## config.mk

```make
export PLATFORM = asap7
export DESIGN_NAME = aggregator_ctrl
export DESIGN_NICKNAME = d
export VERILOG_FILES = /design/src/rtl/aggregator_ctrl.sv
export SDC_FILE = /design/constraint.sdc
export NUM_CORES = 1
export LEC_CHECK = 0
export BUFFER_PORTS_ARGS = -buffer_cell BUFx2_ASAP7_75t_R
export CORE_MARGIN = 1
export CORE_UTILIZATION = 55
export CORNER = TC
export CTS_CLUSTER_DIAMETER = 20
export CTS_CLUSTER_SIZE = 16
export DETAILED_ROUTE_END_ITERATION = 6
export PLACE_DENSITY = 0.78
export SETUP_SLACK_MARGIN = 50.0
export SLEW_MARGIN = 10
export SYNTH_ARGS = -nofsm -noshare
export SYNTH_HDL_FRONTEND = slang
export SYNTH_SLANG_ARGS = --single-unit
```

## constraint.sdc

```tcl
# times in ps, capacitances in fF
create_clock -name clk -period 645 [get_ports clk]
set_input_delay 0 -clock clk [delete_from_list [all_inputs] [get_ports clk]]
set_output_delay 0 -clock clk [all_outputs]
set_load 1 [all_outputs]
```

## src/rtl/aggregator_ctrl.sv

```systemverilog
// Sequencer for the CIM partial-sum Aggregator: counts passes per filter, gates/clears
// the Aggregator and strobes each finished sum into the result FIFO. Optional AGG_CTRL_PERF_EN adds a stall counter.
module aggregator_ctrl #(
    parameter int MAX_PASSES = 8,
    parameter int JOB_W      = 8,
    parameter int CNT_W      = (MAX_PASSES > 1) ? $clog2(MAX_PASSES) : 1
) (
    input  logic             clk,
    input  logic             rst,
    input  logic             start,
    input  logic [CNT_W-1:0] cfg_passes,
    input  logic [JOB_W-1:0] cfg_jobs,
    output logic             busy,
    input  logic             psum_valid,
    output logic             psum_ready,
    output logic             agg_in_en,
    output logic             agg_clear,
    input  logic             res_full,
    output logic             res_we,
    output logic             res_last,
    output logic             done
`ifdef AGG_CTRL_PERF_EN
    ,
    output logic [31:0]      stall_cycles
`endif
);

    // state | meaning
    // IDLE  | Aggregator held clear, waiting for start
    // ACCUM | accepting partial sums, flushing one result per filter
    typedef enum logic {IDLE, ACCUM} state_t;

    state_t             state, state_nx;
    logic [CNT_W-1:0]   pass_cnt, passes_r;
    logic [JOB_W-1:0]   job_cnt, jobs_r;
    logic               last_pass;
    logic               acc;

    always_comb begin
        state_nx   = state;
        last_pass  = 1'b0;
        acc        = 1'b0;
        psum_ready = 1'b0;
        agg_in_en  = 1'b0;
        agg_clear  = 1'b1;
        res_we     = 1'b0;
        res_last   = 1'b0;
        case (state)
            IDLE: begin
                if (start)
                    state_nx = ACCUM;
            end
            ACCUM: begin
                last_pass  = (pass_cnt == passes_r);
                // Only the flushing pass needs FIFO room; earlier passes never stall.
                psum_ready = !last_pass || !res_full;
                acc        = psum_valid && psum_ready;
                agg_in_en  = acc;
                agg_clear  = acc && last_pass;
                res_we     = acc && last_pass;
                res_last   = res_we && (job_cnt == jobs_r);
                if (res_last)
                    state_nx = IDLE;
            end
            default: state_nx = IDLE;
        endcase
    end

    always_ff @(posedge clk) begin
        if (rst) begin
            state    <= IDLE;
            pass_cnt <= '0;
            job_cnt  <= '0;
            passes_r <= '0;
            jobs_r   <= '0;
            busy     <= 1'b0;
            done     <= 1'b0;
        end else begin
            state <= state_nx;
            busy  <= (state_nx == ACCUM);
            done  <= res_last;
            if (state == IDLE) begin
                if (start) begin
                    passes_r <= cfg_passes;
                    jobs_r   <= cfg_jobs;
                    pass_cnt <= '0;
                    job_cnt  <= '0;
                end
            end else begin
                if (res_we) begin
                    pass_cnt <= '0;
                    if (!res_last)
                        job_cnt <= job_cnt + JOB_W'(1);
                end else if (acc) begin
                    pass_cnt <= pass_cnt + CNT_W'(1);
                end
            end
        end
    end

`ifdef AGG_CTRL_PERF_EN
    always_ff @(posedge clk) begin
        if (rst) begin
            stall_cycles <= '0;
        end else if (state == IDLE) begin
            if (start)
                stall_cycles <= '0;
        end else if (psum_valid && !psum_ready && (stall_cycles != '1)) begin
            stall_cycles <= stall_cycles + 32'd1;
        end
    end
`endif

endmodule

```

Word-level counts from Yosys, hierarchy flattened
Cells that the tools add are included.

Register bits: 24. Input port bits: 16. Output and inout bits: 7. Word-level logic and storage cells: 40.

$add $sub $neg: 2. Equality and inequality tests: 5. Multiplexer cells: 16. Bitwise operators: 1. Reductions and logical operators: 10.

Operator list (count): 2-to-1 mux 8 bit (4); 2-to-1 mux 3 bit (4); adder 8 x 1 -> 8 bit (second input constant) (1); equality test 8 bit (1); 2-to-1 mux 1 bit (7); inequality test 2 bit (second input constant) (2); AND reduction 2 bit (2); adder 3 x 1 -> 3 bit (second input constant) (1); equality test 3 bit (1); logical AND 1 bit (3); inequality test 3 bit (second input constant) (1); AND reduction 3 bit (1); logical NOT 1 bit (2); one-hot mux 1 bit (2 select lines) (1); nonzero test 2 bit (1); logical OR 1 bit (1); inverter 1 bit (1).

Logic depth before layout (Yosys ltp)
Gate-level depths: netlist of the first run.

Depth in word-level cells: 10. Gate-level depth with buffers: 7. Gate-level depth less buffers: 6.

Least setup slack after synthesis of the first run
OpenSTA, ideal clock, no wires.

Path type: register to register. From: register pass_cnt[0]. To: register job_cnt[2]. Setup time: 20.8 ps. Arrival time: 247.3 ps. Data required time: 624.2 ps. Setup slack: 376.9 ps. Cell stages (with the launch flop): 8. Path buffers: 1. Period minus slack after synthesis: 268.1 ps. Cells stage by stage: DFFHQNx1 > XOR2x2 > OR5x1 > AND2x4 > INVx5 > OA211x2 > BUFx6f > AOI221x1.

Word-level cells in the longest chain between the ends: 9. Elaborated cells between the ends (all ways): 11. Those cells by class: eq/ne: 3; mux: 2; reduce/logical: 6.

RTL lines: start, declared (line 34) `logic [CNT_W-1:0] pass_cnt, passes_r;`; start signal, assigned (line 95) `pass_cnt <= pass_cnt + CNT_W'(1);`; equality test 3 bit (*) (line 54) `last_pass = (pass_cnt == passes_r);`; logical NOT 1 bit (line 56) `psum_ready = !last_pass || !res_full;`; logical OR 1 bit (line 56); logical AND 1 bit (line 57) `acc = psum_valid && psum_ready;`; logical AND 1 bit (*) (line 60) `res_we = acc && last_pass;`; logical AND 1 bit (line 61) `res_last = res_we && (job_cnt == jobs_r);`; 2-to-1 mux 1 bit (line 48) `case (state)`; inequality test 2 bit (no line); AND reduction 3 bit (no line) (*); end signal, assigned (line 93) `job_cnt <= job_cnt + JOB_W'(1);`; end, declared (line 35) `logic [JOB_W-1:0] job_cnt, jobs_r;`.

Mark *: on every way between the ends. The rest lies on a longest branch, timed or not. A chain may end at the register's enable or synchronous reset.

Worst setup path in the final report of the first run
From: register state. To: register pass_cnt[1].

Word-level cells in the longest chain between the ends: 3. Elaborated cells between the ends (all ways): 7. Those cells by class: eq/ne: 1; mux: 4; reduce/logical: 2.

RTL lines: start, declared (line 33) `state_t state, state_nx;`; start signal, assigned (line 79) `state <= state_nx;`; 2-to-1 mux 1 bit (line 48); inequality test 3 bit (no line) / 2-to-1 mux 3 bit (equally long branches); AND reduction 2 bit (no line) / 2-to-1 mux 3 bit (equally long branches).

Parallel ways exist; a longest one is shown, timed or not.

==> impl_metrics.py, run 1 <==
metrics = {
    "synthesis": {
        "synth_top_area_share_pct": 33.8,
        "synth_nets": 171,
        "syn_inst": 155,
        "yosys_warnings": 1,
        "synth_largest_area_cell": "DFFHQNx1",
        "netlist_area_um2": 20.7,
        "yosysSeqAreaShare_pct": 33.8,
        "ys_seq_elements": 24,
        "synth.distinct_cells": 31,
        "synthArstFlopShare_pct": 0,
        "ys_top_cells_by_count": "DFFHQNx1 (24), NAND2x1 (17), INVx1 (13)",
        "synth_area_per_cell_um2": 0.133,
        "synthTopCellsByArea": "DFFHQNx1 (34%), XNOR2x2 (8.5%), NAND2x1 (7.2%)",
        "synth-main-ff-cell": "DFFHQNx1",
        "synth_most_common_cell": "DFFHQNx1",
    },
    "sta": {
        "finalWorstSetupSlack_ps": 315,
        "worstMarginPinSlew_ps": 211,
        "slew_headroom_pct": 34.2,
        "rsz0062_at_grt": "no",
        "fmax_ghz": 3.03,
        "holdWs_ps": 10.8,
        "fin_setup_tns_ps": 0,
        "skew_ps": 5.94,
        "fin_crit_ps": 330,
        "fin_crit_sh_pct": 51.2,
        "slew_violations": 0,
        "hold_viol": 0,
        "setup_viol": 0,
    },
    "drt": {
        "dr_wl_m3_um": 183,
        "routedWlPerCell_um": 1.51,
        "dr.max_layer_used": "M5",
        "ant_nets": 0,
        "drtPass1Iterations": 2,
        "drc": 0,
        "drt-m2-wl_um": 143,
        "vias": 1536,
        "routed_wl_um": 367,
        "drt_iter0_markers": 18,
        "vias_per_cell": 6.32,
        "route.m4.wl_um": 32,
    },
    "setup_path": {
        "rr_worst_depth": 4,
        "crit_type": "register to register",
        "r2r_setup_slack_ps": 315,
        "critical_path_arrival_ps": 371,
        "cp-start-kind": "register",
        "critPathMaxFanout": 24,
        "end_kind": "register",
        "r2r-start": "state",
        "required_ps": 686,
        "reg2reg_to": "pass_cnt[1]",
    },
    "grt": {
        "grt_max_degree": 25,
        "gr-total-overflow": 0,
        "grt_pass1_wl_um": 636,
        "first_global_vias": 1516,
        "track_usage_pct": 7.24,
    },
    "min_path": {
        "hold_path_end": "done",
        "hp-start": "psum_valid",
        "min_path_cells": 4,
        "hold_class": "primary input to register",
    },
    "clocking": {
        "clk_latency_ps": 49,
        "cts_buffer_depth": 2,
        "cts_resized": 0,
        "h-tree-depth": 1,
        "cts_tree": "built",
        "cts.clk_slew.worst_paths_ps": 40,
        "cts_buffers": 3,
        "clkSinkCount": 24,
        "clockRootBuffer": "BUFx2",
    },
    "pwr": {
        "ir_worst_vdd_mv": 1.03,
        "leakage_nw": 20.7,
        "cellPowerDensity_nw_per_um2": 3860,
    },
    "floorplanning": {
        "start_util_pct": 57.1,
        "die_area_um2": 66.1,
        "die_h_um": 8.13,
        "dieWidth_um": 8.13,
        "row_count": 22,
        "ios": 23,
        "core_um2": 36.2,
    },
    "run": {
        "drv_cap": 0,
    },
    "cells_and_area": {
        "antenna-diode-count": 0,
        "final_util_pct": 69.2,
        "layout-drive-gt1-share_pct": 51.3,
        "area_growth_pct": 21.3,
        "fill_cells": 182,
        "nets": 217,
        "stdcell_area_um2": 25.1,
    },
    "run_status": {
        "outcome": "complete, no violations",
    },
    "placed_design": {
        "place_congestion": 0.472,
        "hpwlAfterDp_um": 262,
        "port_buffers": 22,
        "placed_area_um2": 22.9,
        "post-place-ws_ps": 313,
    },
}
[registers in the layout (all words and copies together) (netlist names)]
signal,cells
jobs_r,8
job_cnt,8
passes_r,3
pass_cnt,3
state,1
done,1
[layer usage]
| layer | GRT usage [%] | vias to the layer above |
|---|---|---|
| M1 | - | 636 |
| M2 | 15.9 | 807 |
| M3 | 14.8 | 84 |
| M4 | 2.87 | 9 |
| M5 | 1.51 | 0 |
| M6 | 0 | 0 |
| M7 | 0 | - |
[kinds of logic after synthesis]
family	after synthesis	share of synthesized area (%)
AOI/OAI and AO/OA	34	21.0
xor gates and xnor gates	14	10.9
DFF	24	33.8
buffers and inverters	23	6.84
and+or+nand+nor	60	27.5
[report_power, final]
group	internal, W	switching [W]
combinational	0.0000153	0.0000135
clock	0.00000489	0.0000125
sequential	0.0000471	0.00000367
[worst max-delay path, cell delays in order, from the launching register on]
cell and delay [ps]:
DFFHQNx1 104, NAND2x1 122, OA21x2 47, AO21x1 17
AO33x2 29
[layout by cell type (no fill, tap or decap)]
master / instances
BUFx2: 52
DFFHQNx1: 24
NAND2x1: 17
INVx1: 13
OA211x2: 12
XNOR2x2: 11
OA21x2: 8
AND4x1: 6
NOR2x1: 6
AND2x2: 5
AND3x1: 5
OR4x1: 5
OR2x2: 5
OR5x1: 4
OR3x1: 4
XOR2x2: 3
OAI22x1: 3
AOI221x1: 2
AO21x1: 2
OA31x2: 2
OAI21x1: 2
INVx3: 1
AND5x1: 1
AND2x4: 1
INVx5: 1
NAND3x1: 1
AO33x2: 1
AOI21x1: 1
AOI211x1: 1
[how the worst max path moves through the flow]
stage                start           to  slack, ps
4_1_cts              state  pass_cnt[1]        313
3_3_place_gp         state  pass_cnt[1]        319
6_report             state  pass_cnt[1]        315
5_1_grt              state  pass_cnt[1]        304
3_5_place_dp         state  pass_cnt[1]        313
2_1_floorplan  pass_cnt[0]   job_cnt[2]        377
[timing repair]
item,in CTS,in global routing
setup buffers,0,0
hold buffers,27,0
hold endpoints to repair,19,0
[metrics by stage]
step / instances / total power (W)
after global routing: 243 / 0.0000998
after global placement: 213 / 0.0000784
after detailed placement: 213 / 0.0000787
after CTS: 243 / 0.0000973
after floorplan: 155 / 0.0000755
final: 243 / 0.0000969
[final cells by class]
class                      count  area (um2)  area share [%]
multi-input combinational    108        12.3            48.9
timing repair buffer          49        3.57            14.2
clock buffer                   3       0.219           0.872
tap                           44        1.28            5.11
inverter                      15       0.744            2.96
sequential                    24        7.00            27.9
Power figures use the tool's default switching activity.
==> inputs of run 2 (changes only) <==
--- a/config.mk
+++ b/config.mk
@@ -7,12 +7,12 @@
 export LEC_CHECK = 0
 export BUFFER_PORTS_ARGS = -buffer_cell BUFx2_ASAP7_75t_R
 export CORE_MARGIN = 1
-export CORE_UTILIZATION = 55
+export CORE_UTILIZATION = 51
 export CORNER = TC
 export CTS_CLUSTER_DIAMETER = 20
 export CTS_CLUSTER_SIZE = 16
 export DETAILED_ROUTE_END_ITERATION = 6
-export PLACE_DENSITY = 0.78
+export PLACE_DENSITY = 0.77
 export SETUP_SLACK_MARGIN = 50.0
 export SLEW_MARGIN = 10
 export SYNTH_ARGS = -nofsm -noshare
==> constraint.sdc (replaced) <==
# times in ps, capacitances in fF
create_clock -name clk -period 295 [get_ports clk]
set_input_delay 0 -clock clk [delete_from_list [all_inputs] [get_ports clk]]
set_output_delay 0 -clock clk [all_outputs]
set_load 1 [all_outputs]
==> run 2 against run 1 <==
Worst hold slack worse by 8.6 ps. Sequential share of layout area is 1.9 points lower. Largest cell class unchanged. Clock skew is 0.51 ps lower. Sequential cell count stayed put. Final cell count is 6.6% higher.
==> impl_metrics.py, run 2 (synthesis results as in run 1) <==
metrics = {
    "run_status": {
        "outcome": "complete, no violations",
    },
    "setup_path": {
        "crit_start": "pass_cnt[2]",
        "required_ps": 330,
        "slowest_delay_ps": 69,
        "critPathMaxFanout": 3,
        "critPathTopFamily": "simple AND/OR/NAND/NOR gates",
        "crit_type": "register to register",
        "cp_slowest_cell": "DFFHQNx1",
        "critical_path_buf_inv_count": 1,
        "end_kind": "register",
        "cp-start-kind": "register",
        "critical_path_arrival_ps": 306,
        "r2r-start": "pass_cnt[2]",
        "path_cells": "XOR2x2 -> OR5x1 -> BUFx3 -> OR4x1 -> OA21x2 -> OAI22x1",
    },
    "clocking": {
        "cts_tree": "built",
        "clk_latency_ps": 50,
        "clockRootBuffer": "BUFx2",
        "h-tree-depth": 1,
        "cts.clk_slew.worst_paths_ps": 41,
        "cts_buffer_depth": 2,
        "clkSinkCount": 24,
        "cts_buffers": 3,
    },
    "run": {
        "drv_cap": 0,
    },
    "pwr": {
        "leakage_nw": 23.8,
        "ir_worst_vdd_mv": 2.88,
        "cellPowerDensity_nw_per_um2": 8410,
        "power_w": 0.000227,
    },
    "sta": {
        "fin_crit_sh_pct": 91.6,
        "fin_crit_ps": 270,
        "slew_headroom_pct": 65.5,
        "hold_viol": 0,
        "setup_viol": 0,
        "skew_ps": 5.44,
        "fin_setup_tns_ps": 0,
        "worstMarginPinSlew_ps": 110,
        "rsz0062_at_grt": "yes",
        "slew_violations": 0,
        "fmax_ghz": 3.70,
    },
    "floorplanning": {
        "start_util_pct": 52.7,
        "ios": 23,
        "die_h_um": 8.37,
        "core_um2": 39.2,
        "dieWidth_um": 8.37,
        "die_area_um2": 70.0,
        "row_count": 23,
    },
    "placed_design": {
        "port_buffers": 22,
        "place_congestion": 0.470,
        "hpwlAfterDp_um": 290,
    },
    "min_path": {
        "hold_class": "primary input to register",
        "hp-start": "start",
    },
    "drt": {
        "vias_per_cell": 6.31,
        "routedWlPerCell_um": 1.58,
        "drc": 0,
        "vias": 1633,
        "ant_nets": 0,
        "dr_wl_m3_um": 207,
        "drtPass1Iterations": 2,
        "routed_wl_um": 408,
        "route.m4.wl_um": 33,
        "drt-m2-wl_um": 158,
        "drt_iter0_markers": 19,
    },
    "cells_and_area": {
        "area_growth_pct": 30.2,
        "antenna-diode-count": 0,
        "nets": 230,
        "final_common_cell": "BUFx2",
        "final_cell_mix": "BUFx2 (47), DFFHQNx1 (23), NAND2x1 (17), BUFx3 (16), INVx1 (13)",
        "layout-drive-gt1-share_pct": 56.8,
        "largestRegisters": "job_cnt: 8 flops, jobs_r: 8 flops",
        "final_util_pct": 68.7,
    },
    "grt": {
        "gr-total-overflow": 0,
        "first_global_vias": 1630,
        "track_usage_pct": 7.58,
        "grt_pass1_wl_um": 680,
        "grt_max_degree": 23,
    },
}
==> run 2: changes by cell type in the layout (fill, tap and decap cells not counted), moves of 2 or more <==
cell,change
AND4x2,+2
AND4x1,-2
BUFx2,-5
BUFx6f,+2
BUFx3,+16
==> run 2: worst min-delay path, cell delays in order <==
cell and delay (ps):
BUFx2 15, INVx1 8, NAND2x1 13, NOR2x1 11
OA31x2 24
==> run 2: per-stage QoR <==
stage                     worst slack [ps]  instances  instance area (um2)  hold WS, ps
after floorplan                       27.4        155                 20.7         15.5
after global placement                22.3        219                 23.3         31.6
after detailed placement              15.9        219                 23.3         33.0
after CTS                             27.3        258                 26.7         1.01
after global routing                  19.6        259                 26.9         2.09
final                                 24.7        259                 26.9         2.21
==> run 2: repair_timing <==
action	CTS	global route
hold buffers	25	0
pin swaps	11	9
gates resized for setup	9	4
setup buffers	10	1
setup endpoints to repair	15	15
endpoints found under the hold margin	18	0
==> run 2: power by group <==
part           switching (W)  leakage (nW)  internal, W  total [W]
combinational      0.0000345          18.2    0.0000410  0.0000756
clock              0.0000302         0.281    0.0000120  0.0000423
sequential        0.00000593          5.40     0.000103   0.000109
==> run 2: area by class of cell <==
cell class / instances / area, um2
Sequential cell: 24 / 7.01
Inverter: 15 / 0.744
Clock inverter: 1 / 0.0729
Tap cell: 46 / 1.34
Multi-Input combinational cell: 108 / 12.7
Timing Repair Buffer: 62 / 4.90
Fill cell: 193 / 12.3
Clock buffer: 3 / 0.219
==> run 2: path summary, 6_finish.rpt <==
kind	end	slack (ps)	cells past startpoint
setup / recovery	job_cnt[6]	25	6
hold / removal	job_cnt[7]	2	5
setup reg to reg	job_cnt[6]	25	6
hold reg to reg	job_cnt[5]	74	1
==> run 2: metal layers <==
metal / global-route usage [%] / vias up / share of wire (%)
M7: 0 / - / 0
M6: 0 / 0 / 0
M5: 1.72 / 0 / 2.2
M4: 2.42 / 11 / 8.1
M3: 16.8 / 90 / 51
M2: 15.7 / 869 / 39
M1: - / 663 / -
==> inputs of run 3 (changes only) <==
--- a/config.mk
+++ b/config.mk
@@ -12,7 +12,7 @@
 export CTS_CLUSTER_DIAMETER = 20
 export CTS_CLUSTER_SIZE = 16
 export DETAILED_ROUTE_END_ITERATION = 6
-export PLACE_DENSITY = 0.77
+export PLACE_DENSITY = 0.8
 export SETUP_SLACK_MARGIN = 50.0
 export SLEW_MARGIN = 10
 export SYNTH_ARGS = -nofsm -noshare
==> run 3 against run 2 <==
Largest power group unchanged. Total power increased by 0.57%. Sequential share of layout area decreased by 0.51 points. Clock-buffer cell count unchanged. Register-to-register slack about the same. Wire length increased by 2.7%. Critical path type is now register to primary output.
==> impl_metrics.py, run 3 (synthesis results as in run 1) <==
metrics = {
    "pwr": {
        "cellPowerDensity_nw_per_um2": 8280,
        "p_sw_w": 0.0000715,
        "ir_worst_vdd_mv": 3.60,
        "intPower_w": 0.000156,
        "switching_share_pct": 31.4,
        "power_w": 0.000228,
        "p_comb_share_pct": 33.8,
        "leakage_nw": 25.5,
        "clockPowerShare_pct": 18.7,
        "p_seq_share_pct": 47.6,
    },
    "floorplanning": {
        "row_count": 23,
        "die_area_um2": 70.0,
        "die_h_um": 8.37,
        "start_util_pct": 52.7,
        "dieWidth_um": 8.37,
        "ios": 23,
        "core_um2": 39.2,
    },
    "placed_design": {
        "port_buffers": 22,
        "hpwlAfterDp_um": 273,
        "placed_area_um2": 23.2,
        "placed_cells": 218,
        "place_congestion": 0.488,
        "post-place-ws_ps": 16.3,
    },
    "cells_and_area": {
        "final_cell_mix": "BUFx2 (45), DFFHQNx1 (22), BUFx3 (21), NAND2x1 (17), INVx1 (13)",
        "area_growth_pct": 33.1,
        "final_cells": 264,
        "antenna-diode-count": 0,
        "nets": 235,
        "fill_cells": 184,
        "stdcell_area_um2": 27.5,
        "layout-drive-gt1-share_pct": 57.8,
        "final_common_cell": "BUFx2",
        "largestRegisters": "job_cnt: 8 flops, jobs_r: 8 flops",
    },
    "sta": {
        "slew_violations": 0,
        "hold_viol": 0,
        "fin_setup_tns_ps": 0,
        "skew_ps": 4.64,
        "slew_headroom_pct": 64.8,
        "fin_crit_sh_pct": 92.2,
        "worstMarginPinSlew_ps": 113,
        "fmax_ghz": 3.68,
        "rsz0062_at_grt": "yes",
        "fin_crit_ps": 272,
        "finalWorstSetupSlack_ps": 23.0,
        "setup_viol": 0,
    },
    "clocking": {
        "h-tree-depth": 1,
        "cts.clk_slew.worst_paths_ps": 43,
        "cts_buffers": 3,
        "clkSinkCount": 24,
        "cts_buffer_depth": 2,
        "clockRootBuffer": "BUFx2",
        "clk_latency_ps": 51,
        "cts_tree": "built",
    },
    "grt": {
        "grt_max_degree": 23,
        "first_global_vias": 1596,
        "track_usage_pct": 7.55,
        "grt_pass1_wl_um": 670,
        "gr-total-overflow": 0,
    },
    "setup_path": {
        "critical_path_arrival_ps": 272,
        "crit_type": "register to primary output",
        "required_ps": 295,
        "critPathMaxFanout": 4,
        "cp-start-kind": "register",
        "end_kind": "primary output",
    },
    "drt": {
        "drc": 0,
        "drtPass1Iterations": 2,
        "vias_per_cell": 6.33,
        "ant_nets": 0,
        "drt_iter0_markers": 25,
        "vias": 1670,
        "routedWlPerCell_um": 1.59,
        "routed_wl_um": 419,
    },
    "run": {
        "drv_cap": 0,
    },
    "min_path": {
        "hold_class": "primary input to register",
    },
    "run_status": {
        "outcome": "complete, no violations",
    },
}
## run 3: cell count changes in the layout (fill, tap and decap cells not counted), sizes merged
cell  previous run  this run
BUF             65        70
## run 3: area by class of cell
class | instances | area [um2] | share of cell area [%]
multi-input combinational | 108 | 12.7 | 46.0
sequential | 24 | 7.03 | 25.5
timing repair buffer | 67 | 5.48 | 19.9
tap | 46 | 1.34 | 4.87
inverter | 15 | 0.744 | 2.70
clock buffer | 3 | 0.219 | 0.794
clock inverter | 1 | 0.0729 | 0.265
## run 3: worst paths after layout
kind                            slack [ps]  depth (start not counted)    endpoint        start
worst max-delay path                    23                          6    res_last  passes_r[1]
worst min-delay path                     3                          5  job_cnt[7]        start
worst max register to register          24                          6  job_cnt[4]  passes_r[0]
worst min register to register          77                          1  job_cnt[5]   job_cnt[5]
## run 3: per-layer routing
layer / track usage (%) / wire length (um)
M2: 16.2 / 158
M3: 15.3 / 206
M4: 3.21 / 41
M5: 2.10 / 12
M6: 0 / 0
M7: 0 / 0
## run 3: power groups by stage
stage	logic, W	registers [W]	clock network, W
final	0.0000770	0.000108	0.0000426
after CTS	0.0000736	0.000109	0.0000424
after detailed placement	0.0000594	0.000114	0
after floorplan	0.0000533	0.000112	0
after global placement	0.0000587	0.000113	0
after global routing	0.0000795	0.000109	0.0000450
## run 3: through the flow
stage	util (%)	hold WS (ps)
2_1_floorplan	-	15.5
3_3_place_gp	59.2	31.6
3_5_place_dp	59.2	32.0
4_1_cts	69.2	0.510
5_1_grt	70.2	1.20
6_report	70.2	2.56
## run 3: critical path: stages, from the launching register on
cell and delay, ps:
DFFHQNx1 68, BUFx3 26, XNOR2x2 30, AND5x2 36
AND2x4 25, AND2x4 19, BUFx6f 14
## run 3: what timing repair did
item	CTS	global route
hold buffers	25	0
endpoints found under the hold margin	18	0
endpoints found under the setup margin	17	16
gates resized for setup	12	6
setup buffers	15	2
pin swaps	16	14
